The PDK used here is IHP SG13G2 with a modified .lib file: the timing, capacitance and power values were changed, while the .lef, .gds and wire RC files are unchanged. All results below are for the modified .lib, and differ from what the original PDK gives.

## src/rtl/ddr_app_arbiter.sv

```systemverilog
// Round-robin arbiter muxing N_REQ single-beat requesters onto one DDR4 app_* port; reads are routed back in order via a tag FIFO.
// Latency: accept at T -> app_en at T+1, one command per 2 cycles peak; no response backpressure.
module ddr_app_arbiter #(
  parameter int N_REQ          = 2,
  parameter int APP_ADDR_WIDTH = 32,
  parameter int APP_DATA_WIDTH = 64,
  parameter int APP_MASK_WIDTH = APP_DATA_WIDTH / 8,
  parameter int TAG_DEPTH      = 16
) (
  input  logic                               clk,
  input  logic                               rst,
  input  logic                               init_calib_complete,
  input  logic [N_REQ-1:0]                   req_valid,
  output logic [N_REQ-1:0]                   req_ready,
  input  logic [N_REQ-1:0]                   req_rd,
  input  logic [N_REQ*APP_ADDR_WIDTH-1:0]    req_addr,
  input  logic [N_REQ*APP_DATA_WIDTH-1:0]    req_wdata,
  input  logic [N_REQ*APP_MASK_WIDTH-1:0]    req_mask,
  output logic [N_REQ-1:0]                   rsp_valid,
  output logic [APP_DATA_WIDTH-1:0]          rsp_data,
  output logic [APP_ADDR_WIDTH-1:0]          app_addr,
  output logic [2:0]                         app_cmd,
  output logic                               app_en,
  input  logic                               app_rdy,
  output logic [APP_DATA_WIDTH-1:0]          app_wdf_data,
  output logic [APP_MASK_WIDTH-1:0]          app_wdf_mask,
  output logic                               app_wdf_wren,
  output logic                               app_wdf_end,
  input  logic                               app_wdf_rdy,
  input  logic [APP_DATA_WIDTH-1:0]          app_rd_data,
  input  logic                               app_rd_data_valid,
  output logic                               busy,
  output logic                               err_underflow
);

  localparam int IDW = (N_REQ > 1) ? $clog2(N_REQ) : 1;
  localparam int PW  = (TAG_DEPTH > 1) ? $clog2(TAG_DEPTH) : 1;

  typedef enum logic {S_IDLE, S_ISSUE} state_t;

  state_t                    r_state, w_state_nxt;
  logic [IDW-1:0]            r_rr_last, r_id;
  logic                      r_rd, r_cmd_pend, r_wdat_pend;
  logic [APP_ADDR_WIDTH-1:0] r_addr;
  logic [APP_DATA_WIDTH-1:0] r_wdata, r_rsp_data;
  logic [APP_MASK_WIDTH-1:0] r_mask;
  logic [N_REQ-1:0]          r_rsp_valid;
  logic                      r_err;

  logic [IDW-1:0]            r_tag_mem [TAG_DEPTH];
  logic [PW-1:0]             r_wptr, r_rptr;
  logic [PW:0]               r_count;

  logic [N_REQ-1:0]          w_elig;
  logic                      w_found;
  logic [IDW-1:0]            w_gnt_id, w_idx;
  logic                      w_cmd_take, w_wdat_take, w_push, w_pop, w_full, w_empty;

  assign w_full      = (r_count == (PW+1)'(TAG_DEPTH));
  assign w_empty     = (r_count == '0);
  assign w_cmd_take  = r_cmd_pend && app_rdy;
  assign w_wdat_take = r_wdat_pend && app_wdf_rdy;
  assign w_push      = w_cmd_take && r_rd;
  assign w_pop       = app_rd_data_valid && !w_empty;

  // Reads stall only on a full tag FIFO; writes never do.
  always_comb begin
    w_elig = '0;
    for (int i = 0; i < N_REQ; i++)
      w_elig[i] = req_valid[i] && (!req_rd[i] || !w_full);
  end

  always_comb begin
    w_found  = 1'b0;
    w_gnt_id = '0;
    w_idx    = '0;
    if (r_state == S_IDLE && init_calib_complete && !rst) begin
      for (int k = 1; k <= N_REQ; k++) begin
        w_idx = IDW'((int'(r_rr_last) + k) % N_REQ);
        if (!w_found && w_elig[w_idx]) begin
          w_found  = 1'b1;
          w_gnt_id = w_idx;
        end
      end
    end
  end

  always_ff @(posedge clk) begin
    if (rst) r_state <= S_IDLE;
    else     r_state <= w_state_nxt;
  end

  always_comb begin
    w_state_nxt = r_state;
    case (r_state)
      S_IDLE:  if (w_found) w_state_nxt = S_ISSUE;
      S_ISSUE: if ((!r_cmd_pend || app_rdy) && (!r_wdat_pend || app_wdf_rdy))
                 w_state_nxt = S_IDLE;
      default: w_state_nxt = S_IDLE;
    endcase
  end

  always_ff @(posedge clk) begin
    if (rst) begin
      r_rr_last   <= IDW'(N_REQ - 1);
      r_id        <= '0;
      r_rd        <= 1'b0;
      r_addr      <= '0;
      r_wdata     <= '0;
      r_mask      <= '0;
      r_cmd_pend  <= 1'b0;
      r_wdat_pend <= 1'b0;
    end else if (w_found) begin
      r_rr_last   <= w_gnt_id;
      r_id        <= w_gnt_id;
      r_rd        <= req_rd[w_gnt_id];
      r_addr      <= req_addr[int'(w_gnt_id)*APP_ADDR_WIDTH +: APP_ADDR_WIDTH];
      r_wdata     <= req_wdata[int'(w_gnt_id)*APP_DATA_WIDTH +: APP_DATA_WIDTH];
      r_mask      <= req_mask[int'(w_gnt_id)*APP_MASK_WIDTH +: APP_MASK_WIDTH];
      r_cmd_pend  <= 1'b1;
      r_wdat_pend <= !req_rd[w_gnt_id];
    end else begin
      if (w_cmd_take)  r_cmd_pend  <= 1'b0;
      if (w_wdat_take) r_wdat_pend <= 1'b0;
    end
  end

  // Tag storage needs no reset; the pointers and count define validity.
  always_ff @(posedge clk) begin
    if (w_push) r_tag_mem[r_wptr] <= r_id;
  end

  always_ff @(posedge clk) begin
    if (rst) begin
      r_wptr      <= '0;
      r_rptr      <= '0;
      r_count     <= '0;
      r_rsp_valid <= '0;
      r_rsp_data  <= '0;
      r_err       <= 1'b0;
    end else begin
      if (w_push) r_wptr <= r_wptr + 1'b1;
      if (w_pop)  r_rptr <= r_rptr + 1'b1;
      case ({w_push, w_pop})
        2'b10:   r_count <= r_count + 1'b1;
        2'b01:   r_count <= r_count - 1'b1;
        default: r_count <= r_count;
      endcase
      r_rsp_valid <= w_pop ? (N_REQ'(1) << r_tag_mem[r_rptr]) : '0;
      if (w_pop) r_rsp_data <= app_rd_data;
      if (app_rd_data_valid && w_empty) r_err <= 1'b1;
    end
  end

  assign req_ready     = w_found ? (N_REQ'(1) << w_gnt_id) : '0;
  assign app_en        = r_cmd_pend;
  assign app_wdf_wren  = r_wdat_pend;
  assign app_wdf_end   = r_wdat_pend;
  assign app_cmd       = {2'b00, r_rd};
  assign app_addr      = r_addr;
  assign app_wdf_data  = r_wdata;
  assign app_wdf_mask  = r_mask;
  assign rsp_valid     = r_rsp_valid;
  assign rsp_data      = r_rsp_data;
  assign busy          = (r_state == S_ISSUE) || !w_empty;
  assign err_underflow = r_err;

endmodule

```

## config.mk

```make
export PLATFORM = ihp-sg13g2
export DESIGN_NAME = ddr_app_arbiter
export DESIGN_NICKNAME = d
export VERILOG_FILES = /design/src/rtl/ddr_app_arbiter.sv
export SDC_FILE = /design/constraint.sdc
export NUM_CORES = 1
export LEC_CHECK = 0
export ABC_CLOCK_PERIOD_IN_PS = 950
export BUFFER_PORTS_ARGS = -buffer_cell sg13g2_buf_2
export CAP_MARGIN = 0
export CELL_PAD_IN_SITES_DETAIL_PLACEMENT = 2
export CELL_PAD_IN_SITES_GLOBAL_PLACEMENT = 2
export CORE_UTILIZATION = 31
export CTS_BUF_LIST = sg13g2_buf_4 sg13g2_buf_8 sg13g2_buf_16
export CTS_CLUSTER_DIAMETER = 150
export DETAILED_ROUTE_END_ITERATION = 10
export GPL_ROUTABILITY_DRIVEN = 0
export GPL_TIMING_DRIVEN = 0
export LIB_FILES = /design/modified/sg13g2_stdcell_typ_1p20V_25C.lib
export PLACE_DENSITY_LB_ADDON = 0.1
export SYNTH_ARGS = -nofsm -noshare
export SYNTH_HDL_FRONTEND = slang
export SYNTH_SLANG_ARGS = --single-unit
```

## constraint.sdc

```tcl
create_clock -name clk -period 0.95 [get_ports clk]
set_clock_uncertainty 0.05 [all_clocks]
set_input_delay 0.095 -clock clk [delete_from_list [all_inputs] [get_ports clk]]
set_output_delay 0.095 -clock clk [all_outputs]
set_load 0.005 [all_outputs]
```

## ihp-sg13g2_excerpts/config.mk

```make
# Some lines of ihp-sg13g2/config.mk
# The design's config.mk overrides what is set with ?=.
export DONT_USE_CELLS += \
sg13g2_lgcp_1 \
sg13g2_sighold \
sg13g2_slgcp_1 \
sg13g2_dfrbp_2
export MIN_ROUTING_LAYER    ?= Metal2
export MAX_ROUTING_LAYER    ?= Metal5
```

## ihp-sg13g2_excerpts/tech.lef

```lef
# Some lines of ihp-sg13g2/lef/sg13g2_tech.lef
LAYER Metal2
  TYPE ROUTING ;
  DIRECTION VERTICAL ;
  PITCH 0.48 ;
  WIDTH 0.20 ;
END Metal2
LAYER Metal3
  TYPE ROUTING ;
  DIRECTION HORIZONTAL ;
  PITCH 0.42 ;
  WIDTH 0.20 ;
END Metal3
LAYER Metal4
  TYPE ROUTING ;
  DIRECTION VERTICAL ;
  PITCH 0.48 ;
  WIDTH 0.20 ;
END Metal4
LAYER Metal5
  TYPE ROUTING ;
  DIRECTION HORIZONTAL ;
  PITCH 0.42 ;
  WIDTH 0.20 ;
END Metal5
# Some lines of ihp-sg13g2/lef/sg13g2_stdcell.lef
SITE CoreSite
  CLASS CORE ;
  SIZE 0.48 BY 3.78 ;
END CoreSite
```

## ihp-sg13g2_excerpts/setRC.tcl

```tcl
# Some lines of ihp-sg13g2/setRC.tcl
# Resistance in kohm and capacitance in pF, per um of wire. Final timing uses extracted values instead.
set_layer_rc -layer Metal2 -resistance 2.53519E-03 -capacitance 1.69121E-04
set_layer_rc -layer Metal3 -resistance 1.54329E-03 -capacitance 1.82832E-04
set_layer_rc -layer Metal4 -resistance 6.31424E-04 -capacitance 1.66454E-04
set_layer_rc -layer Metal5 -resistance 6.84051E-04 -capacitance 8.57431E-05
set_wire_rc -signal -resistance 2.07259E-03 -capacitance 1.73072E-04
set_wire_rc -clock -resistance 2.48603E-03 -capacitance 1.44812E-04
```

## ihp-sg13g2_excerpts/modified/cells.lib

```liberty
/* modified .lib (not the original values) */
/* An excerpt, not the whole library; the values are the modified ones that the flow read. It holds,
   for a selection of cell families, the type with the most instances after synthesis (run 1). Some
   cells of the worst setup path after synthesis (run 1) are included. Delay tables are given for
   some arcs of that path, cut to the rows and columns near its slews and loads. Of an arc's
   conditions, only those that set its delay on the path are kept. Further tables are examples, with
   their first few index points only. Everything else is left out. */
/* /design/modified/sg13g2_stdcell_typ_1p20V_25C.lib (modified) */
library (sg13g2_stdcell_typ_1p20V_25C) {
  delay_model : table_lookup;
  capacitive_load_unit (1,pf);
  leakage_power_unit : "1pW";
  time_unit : "1ns";
  voltage_unit : "1V";
  nom_voltage : 1.2;
  power_lut_template (POWER_7x7ds1) {
    variable_1 : input_transition_time;
    variable_2 : total_output_net_capacitance;
  }
  lu_table_template (TIMING_DELAY_7x7ds1) {
    variable_1 : input_net_transition;
    variable_2 : total_output_net_capacitance;
  }
  power_lut_template (passive_POWER_7x1ds1) {
    variable_1 : input_transition_time;
  }
  cell (sg13g2_a221oi_1) {
    area : 14.5152;
    pin (Y) {
      direction : "output";
      function : "!((A1*A2)+(B1*B2)+C1)";
      timing () {
        related_pin : "B2";
        timing_sense : negative_unate;
        timing_type : combinational;
        when : "(A1 * !A2 * B1 * !C1)";
        cell_rise (TIMING_DELAY_7x7ds1) {
          index_1 ("0.0186, 0.0966");
          index_2 ("0.001, 0.0234, 0.039");
          values ( \
            "0.0880155, 0.251658, 0.364205", \
            "0.111739, 0.276824, 0.389644" \
          );
        }
      }
    }
    pin (A1) {
      direction : "input";
      capacitance : 0.00305555;
    }
    pin (A2) {
      direction : "input";
      capacitance : 0.00309254;
    }
    pin (B1) {
      direction : "input";
      capacitance : 0.00301227;
    }
    pin (B2) {
      direction : "input";
      capacitance : 0.00311121;
    }
    pin (C1) {
      direction : "input";
      capacitance : 0.00294158;
    }
  }
  cell (sg13g2_a22oi_1) {
    area : 10.8486;
    cell_leakage_power : 59.712;
    pin (Y) {
      direction : "output";
      function : "!((A1*A2)+(B1*B2))";
      internal_power () {
        related_pin : "B2";
        rise_power (POWER_7x7ds1) {
          index_1 ("0.0186, 0.0966, 0.174");
          index_2 ("0.001, 0.0234, 0.039");
          values ( \
            "0.00346487, 0.00379205, 0.00377626", \
            "0.0031103, 0.00348929, 0.00357019", \
            "0.00318047, 0.0034633, 0.00345187" \
          );
        }
      }
    }
    pin (A1) {
      direction : "input";
      capacitance : 0.00319672;
    }
    pin (A2) {
      direction : "input";
      capacitance : 0.00318856;
    }
    pin (B1) {
      direction : "input";
      capacitance : 0.00312901;
    }
    pin (B2) {
      direction : "input";
      capacitance : 0.00310585;
    }
  }
  cell (sg13g2_and3_1) {
    area : 12.7008;
    cell_leakage_power : 57.1982;
    pin (X) {
      direction : "output";
      function : "(A*B*C)";
      timing () {
        related_pin : "A";
        timing_sense : positive_unate;
        timing_type : combinational;
        cell_rise (TIMING_DELAY_7x7ds1) {
          index_1 ("0.0186, 0.0966, 0.174");
          index_2 ("0.001, 0.0234, 0.039");
          values ( \
            "0.0494452, 0.0910294, 0.115209", \
            "0.066935, 0.1088, 0.133138", \
            "0.079667, 0.122376, 0.146726" \
          );
        }
      }
    }
    pin (A) {
      direction : "input";
      capacitance : 0.00215536;
    }
    pin (B) {
      direction : "input";
      capacitance : 0.00213725;
    }
    pin (C) {
      direction : "input";
      capacitance : 0.00214411;
    }
  }
  cell (sg13g2_buf_1) {
    area : 7.2576;
    cell_leakage_power : 82.7377;
    pin (X) {
      direction : "output";
      function : "A";
    }
    pin (A) {
      direction : "input";
      capacitance : 0.00192388;
    }
  }
  cell (sg13g2_buf_16) {
    area : 45.36;
    pin (X) {
      direction : "output";
      function : "A";
      timing () {
        related_pin : "A";
        timing_sense : positive_unate;
        timing_type : combinational;
        cell_rise (TIMING_DELAY_7x7ds1) {
          index_1 ("0.0186, 0.0966, 0.174");
          index_2 ("0.001, 0.3744");
          values ( \
            "0.0380593, 0.0883606", \
            "0.0636548, 0.114768", \
            "0.0802577, 0.132741" \
          );
        }
      }
    }
    pin (A) {
      direction : "input";
      capacitance : 0.0144924;
    }
  }
  cell (sg13g2_dfrbpq_1) {
    area : 48.9888;
    cell_leakage_power : 260.363;
    pin (Q) {
      direction : "output";
      function : "IQ";
      timing () {
        related_pin : "CLK";
        timing_sense : non_unate;
        timing_type : rising_edge;
        cell_fall (TIMING_DELAY_7x7ds1) {
          index_1 ("0.0186, 0.0966, 0.174");
          index_2 ("0.001, 0.0234, 0.039");
          values ( \
            "0.0941138, 0.127562, 0.148676", \
            "0.117055, 0.15058, 0.171778", \
            "0.132478, 0.165985, 0.18716" \
          );
        }
      }
    }
    pin (CLK) {
      direction : "input";
      capacitance : 0.00318513;
      internal_power () {
        rise_power (passive_POWER_7x1ds1) {
          index_1 ("0.0186, 0.0966, 0.174");
          values ( \
            "0.0202156, 0.0195087, 0.019557" \
          );
        }
      }
    }
    pin (D) {
      direction : "input";
      capacitance : 0.00163256;
    }
    pin (RESET_B) {
      direction : "input";
      capacitance : 0.00584966;
    }
    ff (IQ,IQN) {
      clear : "RESET_B'";
      clocked_on : "CLK";
      next_state : "D";
    }
  }
  cell (sg13g2_inv_1) {
    area : 5.4432;
    cell_leakage_power : 34.0217;
    pin (Y) {
      direction : "output";
      function : "!(A)";
      timing () {
        related_pin : "A";
        timing_sense : negative_unate;
        timing_type : combinational;
        cell_rise (TIMING_DELAY_7x7ds1) {
          index_1 ("0.0186, 0.0966");
          index_2 ("0.001, 0.0234, 0.039");
          values ( \
            "0.0133671, 0.055183, 0.0832891", \
            "0.0258917, 0.0827964, 0.112022" \
          );
        }
      }
    }
    pin (A) {
      direction : "input";
      capacitance : 0.00324022;
    }
  }
  cell (sg13g2_mux2_1) {
    area : 18.144;
    cell_leakage_power : 155.194;
    pin (X) {
      direction : "output";
      function : "(!S*A0)+(S*A1)";
      timing () {
        related_pin : "A0";
        timing_sense : positive_unate;
        timing_type : combinational;
        cell_rise (TIMING_DELAY_7x7ds1) {
          index_1 ("0.0186, 0.0966, 0.174");
          index_2 ("0.001, 0.0234");
          values ( \
            "0.0489904, 0.092782", \
            "0.0710123, 0.11501", \
            "0.0859981, 0.13055" \
          );
        }
      }
    }
    pin (A0) {
      direction : "input";
      capacitance : 0.00261372;
    }
    pin (A1) {
      direction : "input";
      capacitance : 0.00271153;
    }
    pin (S) {
      direction : "input";
      capacitance : 0.00474729;
    }
  }
  cell (sg13g2_nand2_1) {
    area : 7.2576;
    cell_leakage_power : 38.9979;
    pin (Y) {
      direction : "output";
      function : "!(A*B)";
      internal_power () {
        related_pin : "B";
        rise_power (POWER_7x7ds1) {
          index_1 ("0.0186, 0.0966, 0.174");
          index_2 ("0.001, 0.0234");
          values ( \
            "0.00264705, 0.00284726", \
            "0.00244003, 0.00266253", \
            "0.00259791, 0.00257885" \
          );
        }
      }
    }
    pin (A) {
      direction : "input";
      capacitance : 0.00294365;
    }
    pin (B) {
      direction : "input";
      capacitance : 0.00303768;
    }
  }
  cell (sg13g2_nand2_2) {
    area : 10.8864;
    pin (Y) {
      direction : "output";
      function : "!(A*B)";
      timing () {
        related_pin : "B";
        timing_sense : negative_unate;
        timing_type : combinational;
        cell_fall (TIMING_DELAY_7x7ds1) {
          index_1 ("0.0186, 0.0966");
          index_2 ("0.001, 0.0468");
          values ( \
            "0.0184469, 0.0732518", \
            "0.0315455, 0.0935842" \
          );
        }
      }
    }
    pin (A) {
      direction : "input";
      capacitance : 0.00570345;
    }
    pin (B) {
      direction : "input";
      capacitance : 0.00582739;
    }
  }
  cell (sg13g2_nor2_1) {
    area : 7.2576;
    cell_leakage_power : 49.7541;
    pin (Y) {
      direction : "output";
      function : "!(A+B)";
      timing () {
        related_pin : "A";
        timing_sense : negative_unate;
        timing_type : combinational;
        cell_rise (TIMING_DELAY_7x7ds1) {
          index_1 ("0.0186, 0.0966");
          index_2 ("0.001, 0.0234");
          values ( \
            "0.0255882, 0.105479", \
            "0.0400225, 0.124464" \
          );
        }
      }
    }
    pin (A) {
      direction : "input";
      capacitance : 0.00328393;
    }
    pin (B) {
      direction : "input";
      capacitance : 0.00315258;
    }
  }
  cell (sg13g2_o21ai_1) {
    area : 9.072;
    cell_leakage_power : 73.4512;
    pin (Y) {
      direction : "output";
      function : "!((A1+A2)*B1)";
      timing () {
        related_pin : "A1";
        timing_sense : negative_unate;
        timing_type : combinational;
        cell_rise (TIMING_DELAY_7x7ds1) {
          index_1 ("0.0186, 0.0966");
          index_2 ("0.001, 0.0234, 0.039");
          values ( \
            "0.0474575, 0.158775, 0.234999", \
            "0.0676973, 0.181783, 0.258207" \
          );
        }
      }
    }
    pin (A1) {
      direction : "input";
      capacitance : 0.00300068;
    }
    pin (A2) {
      direction : "input";
      capacitance : 0.00297313;
    }
    pin (B1) {
      direction : "input";
      capacitance : 0.00285657;
    }
  }
  cell (sg13g2_or2_1) {
    area : 9.072;
    cell_leakage_power : 50.5538;
    pin (X) {
      direction : "output";
      function : "(A+B)";
      timing () {
        related_pin : "A";
        timing_sense : positive_unate;
        timing_type : combinational;
        cell_fall (TIMING_DELAY_7x7ds1) {
          index_1 ("0.0186, 0.0966, 0.174");
          index_2 ("0.001, 0.0234");
          values ( \
            "0.0528551, 0.0897043", \
            "0.0695902, 0.106908", \
            "0.0812791, 0.119556" \
          );
        }
      }
    }
    pin (A) {
      direction : "input";
      capacitance : 0.00227125;
    }
    pin (B) {
      direction : "input";
      capacitance : 0.00211335;
    }
  }
  cell (sg13g2_tiehi) {
    area : 7.2576;
    cell_leakage_power : 35.4203;
    pin (L_HI) {
      direction : "output";
      function : "1";
    }
  }
  cell (sg13g2_xnor2_1) {
    area : 14.5152;
    cell_leakage_power : 101.279;
    pin (Y) {
      direction : "output";
      function : "!(A^B)";
      timing () {
        related_pin : "A";
        timing_sense : non_unate;
        timing_type : combinational;
        cell_rise (TIMING_DELAY_7x7ds1) {
          index_1 ("0.0186, 0.0966, 0.174");
          index_2 ("0.001, 0.0234, 0.039");
          values ( \
            "0.0304618, 0.104392, 0.154754", \
            "0.0458852, 0.122406, 0.172972", \
            "0.0554664, 0.137966, 0.188968" \
          );
        }
      }
    }
    pin (A) {
      direction : "input";
      capacitance : 0.00618397;
    }
    pin (B) {
      direction : "input";
      capacitance : 0.00559714;
    }
  }
}
```

# results with the modified .lib
## Use of the excerpt's cells after synthesis (run 1)

Cells by type:

| cell type | number | area (µm²) |
|---|---|---|
| nand2_1 | 290 | 2,104.7 |
| dfrbpq_1 | 210 | 10,287.6 |
| a22oi_1 | 107 | 1,160.8 |
| nand2_2 | 60 | 653.2 |
| buf_1 | 31 | 225.0 |
| nor2_1 | 23 | 166.9 |
| mux2_1 | 16 | 290.3 |
| buf_16 | 8 | 362.9 |
| inv_1 | 7 | 38.1 |
| xnor2_1 | 6 | 87.1 |
| and3_1 | 6 | 76.2 |
| o21ai_1 | 6 | 54.4 |
| a221oi_1 | 3 | 43.5 |
| or2_1 | 3 | 27.2 |
| tiehi | 1 | 7.3 |
| other types (18) | 173 | 1,974.1 |
| total | 950 | 17,559.3 |

## Slew, load and delay along the worst setup path after synthesis (run 1)

OpenSTA, ideal clock, no wires.

| launch | value |
|---|---|
| path type | reg-to-reg |
| clock arrival at the launching flip-flop | 0.0000 ns |

Arcs:

| cell type | pins | edge in and out | slew at the input (ns) | fanout | output load (pF) | cell delay (ns) |
|---|---|---|---|---|---|---|
| dfrbpq_1 | CLK to Q | rise to fall | 0.0000 | 1 | 0.0142 | 0.1084 |
| buf_16 | A to X | fall to fall | 0.0320 | 6 | 0.0211 | 0.0497 |
| or3_1 | A to X | fall to fall | 0.0139 | 1 | 0.0030 | 0.0787 |
| buf_4 | A to X | fall to fall | 0.0196 | 6 | 0.0159 | 0.0498 |
| or2_1 | A to X | fall to fall | 0.0186 | 3 | 0.0082 | 0.0648 |
| a221oi_1 | B2 to Y | fall to rise | 0.0247 | 1 | 0.0033 | 0.1065 |
| buf_4 | A to X | rise to rise | 0.0909 | 5 | 0.0444 | 0.0989 |
| buf_16 | A to X | rise to rise | 0.0423 | 10 | 0.1010 | 0.0594 |
| buf_16 | A to X | rise to rise | 0.0270 | 10 | 0.0607 | 0.0489 |
| nand2_2 | B to Y | rise to fall | 0.0199 | 1 | 0.0029 | 0.0210 |
| nand2_1 | A to Y | fall to rise | 0.0135 | 1 | 0.0016 | 0.0127 |

| at the end point | value |
|---|---|
| arrival time | 0.6987 ns |
| data required time | 0.8308 ns |
| path slack | 0.1320 ns |

# results with the modified .lib
==> summary.txt, run 1 <==
Detailed routing
  • Starting DRT DRC Count: ~550
  • Via count: about 10000
  • DRT Pass-1 Iters: 4
  • Routed len/inst: ~36 µm
  • Routed WL: 70100 µm
  • Final ANT Viol Nets: 0
  • Residual DRC: 0
  • Vias per std cell: 5.31

CTS
  • Clock sinks: 210
  • Total CTS buffers: 32
  • CTS tree: built
  • Worst-Skew Late Latency: 190 ps
  • CTS clk-pin slew, worst paths: approximately 20 ps
  • H-tree depth: 2
  • Clock Path Buffers: 3
  • Root Driver: buf_8

Global route
  • Grt Metal2 use: between 30% and 40%
  • Vias in the first global route: approximately 11000
  • Grt total ovfl: 0
  • First-pass GRT wire length: 97300 µm
  • GR Util Metal4: less than 1%
  • Initial antenna violation count: 1
  • Global Route Usage Sum: 11.7%
  • GRT Metal3 Usage: about 18%
  • Largest net degree at the start of global routing: 9
  • Layer carrying the most global-route usage: Metal2

Cells and area
  • End-of-flow core utilization: between 50% and 60%
  • Layout net count: between 2000 and 2500
  • Synth-to-Final Area Change: 67.5%
  • Antenna diodes: 0
  • Share of cells above drive strength 1: approximately 34%

Pwr
  • Net Switching: around 5.8 mW
  • Switch share: 14.7%
  • Leak Pwr: around 1200 nW
  • Worst vdd ir: around 54 mV
  • Comb power frac: between 10% and 20%
  • Int Pwr: between 30 and 40 mW
  • Clk pwr share: between 20% and 30%
  • Flop pwr share: ~63%
  • PwrDens: 1350 nW/µm²

Synthesis
  • Synth area leader: dfrbpq_1
  • Mapped Area: 17600 µm²
  • Synthesized area per cell: ~18 µm²
  • Share of the synthesized area in the top cell type: slightly below 60%
  • Main flop type after synthesis: dfrbpq_1
  • Flop and latch count out of synthesis: 210
  • Synth Instances: 950
  • Count leader, synth: nand2_1
  • Main area contributors after synthesis: dfrbpq_1 (59%), nand2_1 (12%), a22oi_1 (6.6%)
  • Synth unique cells: 33
  • Register area share after synthesis: approximately three fifths
  • Yosys warning count: 1
  • Most frequent cells after synthesis: nand2_1 (290), dfrbpq_1 (210), a22oi_1 (107), a21oi_1 (73), nand2_2 (60)

Timing
  • Pins over their fanout limit: 0
  • Worst-Margin Slew: 241 ps
  • Fmax achieved: 1.07 GHz
  • Final hold vios: 0
  • Final Critical Period: just over 900 ps
  • Tcrit/Tclk final: 98.4%
  • Final setup fails: 0
  • Slew margin rel.: 90.4%
  • Hold WS: approximately 13 ps
  • Final Max Slew Viols: 0

Floorplan
  • Starting density of the core: a little under a third
  • # IOs: ~460
  • Row count: just over 60
  • Core ar.: roughly 56000 µm²
  • DIE AREA: ~75000 µm²
  • Die Ht: between 200 and 300 µm
  • Die W: between 200 and 300 µm
  • Tapcells: 0

Critical path
  • Worst Path Class, Setup: flip-flop to flip-flop
  • Worst path cell trace: or3_1 > or2_1 > and3_1 > buf_8 > buf_8 > buf_8 > buf_4 > buf_4 > a22oi_1 > nand2_1
  • WP data required: a little over 1000 ps
  • WP data arrival: 1000 ps
  • CP startpoint kind: flip-flop
  • Crit-path max cell delay: between 100 and 150 ps
  • Crit path top cell by count: buf_8
  • CP max-delay cell: dfrbpq_2
  • Critical path fanouts, max: 8
  • Crit. End Element: flip-flop

Placed design
  • Hpwl dp: 47000 µm
  • Port Buffers: about 460

Job
  • Max_cap viols: 0

Outcome
  • Status: finished, final reports clean

Min path
  • Hold Path Class: primary input to flip-flop
-- through the flow --
stage               setup TNS (ps)  area (µm²)  total power, mW  worst slack [ps]  cells
global placement             -32.8       23200             29.6             -32.8   1617
detailed placement          -32560       23700             30.0              -487   1676
finish                           0       29400             39.6              15.2   1941
global route                 -45.6       29400             40.5             -23.5   1941
CTS                              0       29000             39.4              4.23   1934
floorplan                        0       19100             27.5               132   1160
-- final timing paths --
kind / from / endpoint / slack (ps) / cells past startpoint
worst max-delay path: r_count[1] / app_addr[30] / 20 / 10
worst min-delay path: req_mask[14] / app_wdf_mask[6] / 10 / 3
worst max register to register: r_count[1] / app_addr[30] / 20 / 10
worst min register to register: app_addr[17] / app_addr[17] / 110 / 2
-- cells in the final DEF, fill, tap and decap left out, types with 2 or more instances in the layout --
master	netlist	layout
a21oi_1	73	67
a21oi_2	0	6
a221oi_1	3	3
a22oi_1	107	107
and2_1	3	2
and3_1	6	6
buf_1	31	58
buf_16	8	41
buf_2	20	480
buf_4	16	32
buf_8	8	32
dfrbpq_1	210	208
dfrbpq_2	0	2
dlygate4sd3_1	0	220
inv_1	7	7
mux2_1	16	16
mux4_1	5	5
nand2_1	290	289
nand2_2	60	61
nand2b_1	11	11
nand3_1	5	5
nand3b_1	3	3
nor2_1	23	22
nor2b_1	7	7
nor3_1	9	8
nor4_1	2	2
o21ai_1	6	6
or2_1	3	3
tiehi	1	210
tielo	1	2
xnor2_1	6	6
xor2_1	6	6
-- critical path: cells and delay by family (launching register included) --
kind | cells | cell delay (ps)
AOI/OAI and AO/OA | 1 | 110
buffers and inverters | 5 | 260
DFF | 1 | 130
and+or+nand+nor | 4 | 290
-- registers in the layout, summed over array words and instances (netlist names), 2 cells and up, named ones only --
signal	flops
app_addr	32
app_wdf_data	64
app_wdf_mask	8
r_count	5
r_rptr	4
r_tag_mem	16
r_wptr	4
rsp_data	64
rsp_valid	2
-- timing repair --
item / in CTS / in global routing
endpoints found under the hold margin: 149 / 3
hold buffers: 217 / 3
pin swaps: 11 / 30
setup buffers: 8 / 7
setup endpoints to repair: 147 / 130
gates resized for setup: 80 / 48
-- cell type report --
| class | instances | area (µm²) |
|---|---|---|
| fill | 3422 | 26300 |
| sequential | 210 | 10300 |
| timing repair buffer | 751 | 8820 |
| multi-input combinational | 648 | 6080 |
| tie | 212 | 1540 |
| clock buffer | 33 | 1390 |
| buffer | 79 | 1240 |
| inverter | 7 | 38.1 |
| clock inverter | 1 | 18.1 |
-- power groups by stage --
stage	Sequential [mW]	Clock, mW	Combinational, mW
floorplan	25.0	0	2.48
detailed placement	25.1	0	4.89
global route	25.1	8.95	6.51
global placement	25.0	0	4.57
finish	25.0	8.55	6.01
CTS	25.0	8.61	5.81
-- logic make-up after synthesis --
family,Yosys count,synth area share (%)
flops,210,58.6
xor+xnor,12,0.992
other cells,2,0.0827
compound gates,190,11.0
simple gates,425,19.6
buf+inv,90,7.00
mux,21,2.74
-- layer usage --
layer,wire length (µm),vias up,share of wire (%)
Metal3,28700,202,41
Metal1,-,5151,-
Metal5,0,-,0
Metal4,1750,0,2.5
Metal2,39600,4952,57
(Power assumes the default switching activity.)
==> inputs of run 2 (changes only) <==
--- a/config.mk
+++ b/config.mk
@@ -5,12 +5,12 @@
 export SDC_FILE = /design/constraint.sdc
 export NUM_CORES = 1
 export LEC_CHECK = 0
-export ABC_CLOCK_PERIOD_IN_PS = 950
+export ABC_CLOCK_PERIOD_IN_PS = 1160
 export BUFFER_PORTS_ARGS = -buffer_cell sg13g2_buf_2
 export CAP_MARGIN = 0
 export CELL_PAD_IN_SITES_DETAIL_PLACEMENT = 2
 export CELL_PAD_IN_SITES_GLOBAL_PLACEMENT = 2
-export CORE_UTILIZATION = 31
+export CORE_UTILIZATION = 33
 export CTS_BUF_LIST = sg13g2_buf_4 sg13g2_buf_8 sg13g2_buf_16
 export CTS_CLUSTER_DIAMETER = 150
 export DETAILED_ROUTE_END_ITERATION = 10
==> constraint.sdc (replaced) <==
create_clock -name clk -period 1.16 [get_ports clk]
set_clock_uncertainty 0.05 [all_clocks]
set_input_delay 0.116 -clock clk [delete_from_list [all_inputs] [get_ports clk]]
set_output_delay 0.116 -clock clk [all_outputs]
set_load 0.005 [all_outputs]
# results with the modified .lib
==> run 2 against run 1 <==
  * Hold slack gained 4.4 ps
  * Clock-buffer cell count is the same
  * Via count shrank 5.6%
  * Largest power group unchanged
  * Global-route usage shrank 0.16 points
  * Wire length shrank 7.9%
==> summary.txt, run 2 (same netlist as run 1, synthesis figures left out) <==
Timing
  • Final Critical Period: 1070 ps (was 935 ps)
  • Slew margin rel.: 91.3% (was 90.4%)
  • Final worst slack: 86.5 ps (was 15.2 ps)
  • Pins over their fanout limit: 0 (unchanged)
  • Tcrit/Tclk final: 92.5% (was 98.4%)
  • RSZ-0062 raised after global routing: false
  • Fmax achieved: 0.931 GHz (was 1.07 GHz)
  • Worst-Margin Slew: 218 ps (was 241 ps)
  • Final setup fails: 0 (unchanged)
  • Final hold vios: 0 (unchanged)
  • Final Max Slew Viols: 0 (unchanged)

Cells and area
  • Register area: 10300 µm² (about the same)
  • Layout net count: 2115 (was 2223)
  • Antenna diodes: 0 (unchanged)
  • Fillers: 3239 (was 3422)
  • Most common cell after layout, fill and taps aside: buf_2 (unchanged)
  • Fin area: 27200 µm² (was 29400 µm²)
  • Multi-input logic area: 6040 µm² (was 6080 µm²)
  • Commonest cells after routing, fill and taps aside: buf_2 (488), nand2_1 (290), dfrbpq_1 (210), tiehi (210), dlygate4sd3_1 (121) (was buf_2 (480), nand2_1 (289), dlygate4sd3_1 (220))
  • Share of cells above drive strength 1: 34.3% (was 34.0%)
  • Synth-to-Final Area Change: 54.8% (was 67.5%)

Global route
  • Global Route Usage Sum: 11.5% (was 11.7%)
  • Grt total ovfl: 0 (unchanged)
  • First-pass GRT wire length: 91200 µm (was 97300 µm)
  • Vias in the first global route: 10729 (was 11327)
  • Initial antenna violation count: 0 (was 1)
  • Largest net degree at the start of global routing: 9 (unchanged)

Critical path
  • Reg-to-Reg End: app_wdf_data[16] (was app_addr[30])
  • Crit path top cell by count: buf_2 (was buf_8)
  • WP data arrival: 1130 ps (was 1000 ps)
  • Path depth of the worst reg2reg path: 10 (unchanged)
  • CP max-delay cell: buf_1 (was dfrbpq_2)
  • CP startpoint kind: flip-flop (unchanged)
  • Critical Path Sink: app_wdf_data[16] (was app_addr[30])
  • Crit-path max cell delay: 170 ps (was 130 ps)
  • WP data required: 1220 ps (was 1010 ps)
  • Worst Path Class, Setup: flip-flop to flip-flop (unchanged)
  • Worst path cell trace: buf_2 > buf_2 > nand3b_1 > o21ai_1 > and3_1 > buf_4 > buf_2 > buf_1 > a22oi_1 > nand2_1 (was or3_1 > or2_1 > and3_1 > buf_8 > buf_8 > buf_8 > buf_4 > buf_4 > a22oi_1 > nand2_1)
  • Crit. End Element: flip-flop (unchanged)
  • Flop2flop setup slack: 90 ps (was 20 ps)
  • Critical path depth in cells: 10 (unchanged)
  • Critical path fanouts, max: 8 (unchanged)
  • Top Family by Delay on Critical Path: buffers and inverters (was simple AND/OR/NAND/NOR gates)
  • RR Startpoint: r_count[0] (was r_count[1])
  • CP bufs+invs: 5 (unchanged)
  • Crit path launch: r_count[0] (was r_count[1])

Placed design
  • Port Buffers: 457 (unchanged)
  • Hpwl dp: 47400 µm (was 47000 µm)
  • DP Worst Slack: -290 ps (was -487 ps)
  • Placed cell area: 23700 µm² (unchanged)

Outcome
  • Status: finished, final reports clean (unchanged)

Pwr
  • PwrDens: 1170 nW/µm² (was 1350 nW/µm²)
  • Leak Pwr: 1070 nW (was 1160 nW)
  • Worst vdd ir: 47.1 mV (was 53.6 mV)

Floorplan
  • Tapcells: 0 (unchanged)
  • # IOs: 462 (unchanged)
  • Starting density of the core: 33.6% (was 31.5%)
  • Core ar.: 52300 µm² (was 55700 µm²)
  • Row count: 60 (was 62)
  • DIE AREA: 70600 µm² (was 74500 µm²)
  • Die Ht: 266 µm (was 273 µm)
  • Die W: 266 µm (was 273 µm)

CTS
  • Clock Path Buffers: 3 (unchanged)
  • Worst-Skew Late Latency: 190 ps (about the same)
  • CTS tree: built (unchanged)
  • Total CTS buffers: 32 (unchanged)
  • Clock sinks: 210 (unchanged)
  • CTS clk-pin slew, worst paths: 20 ps (about the same)
  • Root Driver: buf_8 (unchanged)
  • H-tree depth: 2 (unchanged)

Detailed routing
  • DRT Pass-1 Iters: 4 (unchanged)
  • Via count: 9732 (was 10305)
  • Routed WL: 64600 µm (was 70100 µm)
  • Vias per std cell: 5.31 (about the same)
  • Starting DRT DRC Count: 451 (was 545)
  • Residual DRC: 0 (unchanged)
  • Routed len/inst: 35.2 µm (was 36.1 µm)
  • Final ANT Viol Nets: 0 (unchanged)

Job
  • Max_cap viols: 0 (unchanged)

Min path
  • Hold Path Class: primary input to flip-flop (unchanged)
==> run 2: what timing repair did <==
item	4_1_cts	5_1_grt
pin swaps	1	1
setup endpoints to repair	61	83
setup buffers	0	2
hold endpoints to repair	103	0
gates resized for setup	18	19
hold buffers	121	0
==> run 2: worst register-to-register path, delay by kind of cell, from the launching register on <==
family	cells	stage delay, ps
simple gates	3	180
buf+inv	5	450
flops	1	100
compound gates	2	210
==> run 2: area by class of cell <==
type                            count  share of cell area, %
Multi-Input combinational cell    648                   22.2
Tie cell                          212                   5.66
Sequential cell                   210                   37.9
Inverter                            7                  0.140
Clock inverter                      1                 0.0668
Timing Repair Buffer              639                   24.5
Clock buffer                       33                   5.11
Buffer                             83                   4.42
==> run 2: worst min path at each step <==
stage               slack (ps)        startpoint  depth (start not counted)                to
finish                      20     req_wdata[28]                          3  app_wdf_data[28]
global route                 2      req_addr[32]                          3       app_addr[0]
CTS                        0.1     req_wdata[75]                          3  app_wdf_data[11]
detailed placement         110  app_wdf_data[32]                          2  app_wdf_data[32]
global placement           100  app_wdf_data[25]                          2  app_wdf_data[25]
floorplan                  100       app_addr[0]                          2       app_addr[0]
==> run 2: metal layers <==
layer / part of all wire, % / global-route usage (%) / routed length, µm / vias to the layer above
Metal5: 0 / 0 / 0 / -
Metal4: 1.3 / 0.0305 / 865 / 0
Metal3: 42 / 17.4 / 26900 / 102
Metal2: 57 / 30.0 / 36800 / 4696
Metal1: - / - / - / 4934
==> run 2: where the power goes <==
group	total [mW]	switching (mW)	internal, mW
combinational	4.44	2.07	2.37
sequential	20.5	0.326	20.1
clock	6.99	2.24	4.74
total	31.9	4.63	27.3
==> run 2: stage by stage <==
stage	utilization [%]	total power, mW	std cells	TNS [ps]	hold slack [ps]
floorplan	-	22.5	1160	0	104
global placement	44.5	24.2	1617	0	104
detailed placement	45.3	24.5	1676	-13060	106
CTS	51.8	31.7	1831	0	0.101
global route	52.0	32.7	1833	0	1.51
finish	52.0	31.9	1833	0	17.1
==> inputs of run 3 (changes only) <==
--- a/config.mk
+++ b/config.mk
@@ -5,11 +5,12 @@
 export SDC_FILE = /design/constraint.sdc
 export NUM_CORES = 1
 export LEC_CHECK = 0
-export ABC_CLOCK_PERIOD_IN_PS = 1160
+export ABC_CLOCK_PERIOD_IN_PS = 1250
 export BUFFER_PORTS_ARGS = -buffer_cell sg13g2_buf_2
 export CAP_MARGIN = 0
 export CELL_PAD_IN_SITES_DETAIL_PLACEMENT = 2
 export CELL_PAD_IN_SITES_GLOBAL_PLACEMENT = 2
+export CORE_MARGIN = 18
 export CORE_UTILIZATION = 33
 export CTS_BUF_LIST = sg13g2_buf_4 sg13g2_buf_8 sg13g2_buf_16
 export CTS_CLUSTER_DIAMETER = 150
==> constraint.sdc (replaced) <==
create_clock -name clk -period 1.25 [get_ports clk]
set_clock_uncertainty 0.05 [all_clocks]
set_input_delay 0.125 -clock clk [delete_from_list [all_inputs] [get_ports clk]]
set_output_delay 0.125 -clock clk [all_outputs]
set_load 0.005 [all_outputs]
# results with the modified .lib
==> run 3 against run 2 <==
  * Global-route usage decreased by 0.67 points
  * Power decreased by 7.6%
  * Sequential cell count unchanged
  * Clock-buffer cell count unchanged
  * Sequential power decreased by 7%
  * Largest power group unchanged
==> summary.txt, run 3 (same netlist as run 1, synthesis figures left out) <==
Min path
  • Cell depth of the worst hold path: 3 (unchanged)
  • WHS Endpoint: app_addr[7] (was app_wdf_data[28])
  • Hold Path Class: primary input to flip-flop (unchanged)
  • Worst Min Path Start: req_addr[7] (was req_wdata[28])

Critical path
  • WP data required: 1310 ps (was 1220 ps)
  • Worst Path Class, Setup: flip-flop to flip-flop (unchanged)
  • Reg-to-Reg End: app_wdf_mask[1] (was app_wdf_data[16])
  • Path depth of the worst reg2reg path: 12 (was 10)
  • Crit. End Element: flip-flop (unchanged)
  • CP startpoint kind: flip-flop (unchanged)
  • WP data arrival: 1230 ps (was 1130 ps)
  • RR Startpoint: r_count[0] (unchanged)
  • Critical path fanouts, max: 8 (unchanged)
  • Flop2flop setup slack: 80 ps (was 90 ps)

Floorplan
  • Row count: 60 (unchanged)
  • Die Ht: 267 µm (was 266 µm)
  • # IOs: 462 (unchanged)
  • DIE AREA: 71100 µm² (was 70600 µm²)
  • Die W: 267 µm (was 266 µm)
  • Core ar.: 52300 µm² (unchanged)
  • Tapcells: 0 (unchanged)
  • Starting density of the core: 33.6% (unchanged)

Timing
  • Worst-Margin Slew: 230 ps (was 218 ps)
  • Final Max Slew Viols: 0 (unchanged)
  • Final hold vios: 0 (unchanged)
  • Pins over their fanout limit: 0 (unchanged)
  • Final worst slack: 84.8 ps (was 86.5 ps)
  • Tcrit/Tclk final: 93.2% (was 92.5%)
  • TNS Setup: 0 ps (unchanged)
  • Slew margin rel.: 90.8% (was 91.3%)
  • Final Critical Period: 1170 ps (was 1070 ps)
  • Fmax achieved: 0.858 GHz (was 0.931 GHz)
  • Final setup fails: 0 (unchanged)

Detailed routing
  • DRT Pass-1 Iters: 4 (unchanged)
  • Routed len/inst: 34.1 µm (was 35.2 µm)
  • Via count: 9454 (was 9732)
  • Vias per std cell: 5.20 (was 5.31)
  • Final ANT Viol Nets: 0 (unchanged)
  • Residual DRC: 0 (unchanged)
  • DR WL Metal3: 26600 µm (was 26900 µm)
  • Starting DRT DRC Count: 337 (was 451)
  • Metal4 wire len: 763 µm (was 865 µm)
  • Routed WL: 61900 µm (was 64600 µm)
  • Metal2 Routed Length: 34500 µm (was 36800 µm)

CTS
  • Worst-Skew Late Latency: 190 ps (about the same)
  • CTS clk-pin slew, worst paths: 20 ps (about the same)
  • CTS tree: built (unchanged)
  • Total CTS buffers: 32 (unchanged)
  • Clock sinks: 210 (unchanged)
  • H-tree depth: 2 (unchanged)
  • Root Driver: buf_8 (unchanged)
  • Clock Path Buffers: 3 (unchanged)

Placed design
  • Port Buffers: 457 (unchanged)
  • Hpwl dp: 47900 µm (was 47400 µm)
  • DP Worst Slack: -198 ps (was -290 ps)

Outcome
  • Status: finished, final reports clean (unchanged)

Job
  • Max_cap viols: 0 (unchanged)

Global route
  • Largest net degree at the start of global routing: 9 (unchanged)
  • Vias in the first global route: 10426 (was 10729)
  • Initial antenna violation count: 0 (unchanged)
  • Grt total ovfl: 0 (unchanged)
  • Global Route Usage Sum: 10.9% (was 11.5%)
  • First-pass GRT wire length: 87100 µm (was 91200 µm)

Cells and area
  • Commonest cells after routing, fill and taps aside: buf_2 (490), nand2_1 (290), dfrbpq_1 (210), tiehi (210) (was buf_2 (488), nand2_1 (290), dfrbpq_1 (210), tiehi (210), dlygate4sd3_1 (121))
  • Fillers: 3285 (was 3239)
  • Share of cells above drive strength 1: 34.0% (was 34.3%)
  • Most common cell after layout, fill and taps aside: buf_2 (unchanged)
  • Layout net count: 2100 (was 2115)
  • Antenna diodes: 0 (unchanged)
  • Synth-to-Final Area Change: 52.9% (was 54.8%)

Pwr
  • PwrDens: 1100 nW/µm² (was 1170 nW/µm²)
  • Leak Pwr: 1080 nW (was 1070 nW)
  • Worst vdd ir: 28.9 mV (was 47.1 mV)
[run 3: changes by cell type in the layout (fill, tap and decap cells not counted)]
cell / before / now
buf_4: 27 / 18
buf_2: 488 / 490
a21oi_2: 1 / 0
buf_1: 69 / 76
buf_8: 14 / 13
dlygate4sd3_1: 121 / 107
a21oi_1: 72 / 73
[run 3: worst max path at each step]
stage,startpoint,endpoint,slack [ps],cells after the start
2_1_floorplan,r_count[1],app_wdf_data[15],430,10
4_1_cts,r_count[0],app_addr[17],1,12
3_5_place_dp,r_count[0],app_wdf_data[21],-200,12
5_1_grt,r_count[0],app_wdf_mask[0],-6,12
3_3_place_gp,r_count[1],req_ready[1],310,9
6_report,r_count[0],app_wdf_mask[1],80,12
[run 3: repair_timing]
item	CTS	global route
setup buffers	0	1
hold buffers	84	23
gates resized for setup	7	10
pin swaps	0	1
hold endpoints to repair	81	22
setup endpoints to repair	48	56
[run 3: cell type report]
cell class	instances	area [µm²]	share of cell area (%)
Buffer	83	1190	4.43
Clock buffer	33	1390	5.17
Clock inverter	1	18.1	0.0675
Inverter	7	38.1	0.142
Multi-Input combinational cell	648	6030	22.5
Sequential cell	210	10300	38.3
Tie cell	212	1540	5.73
Timing Repair Buffer	624	6370	23.7
[run 3: stage by stage]
step	total power, mW	hold slack, ps	cell area, µm²	util, %	cells
5_1_grt	30.2	-7.58	26900	51.4	1818
6_report	29.5	17.6	26900	51.4	1818
3_3_place_gp	22.5	103	23200	44.5	1617
2_1_floorplan	20.9	104	19100	-	1160
4_1_cts	29.4	0.393	26500	50.6	1794
3_5_place_dp	22.8	106	23700	45.3	1676
[run 3: routing by layer]
layer   vias up  share of wire [%]  global-route usage (%)
Metal5        -                  0                       0
Metal3       88                 43                    17.0
Metal2     4460                 56                    27.6
Metal1     4906                  -                       -
Metal4        0                1.2                       0
[run 3: report_power, final]
part | switching [mW] | internal (mW)
registers | 0.293 | 18.7
logic | 1.89 | 2.13
clock network | 2.05 | 4.40
[run 3: critical path: stages (launching register included)]
cell and delay, ps:
dfrbpq_1 100, buf_2 50, buf_1 90, nand3b_1 80, o21ai_1 60, and3_1 70, buf_2 100, buf_8 70
buf_2 100, buf_4 80, buf_1 120, a22oi_1 100, nand2_1 30
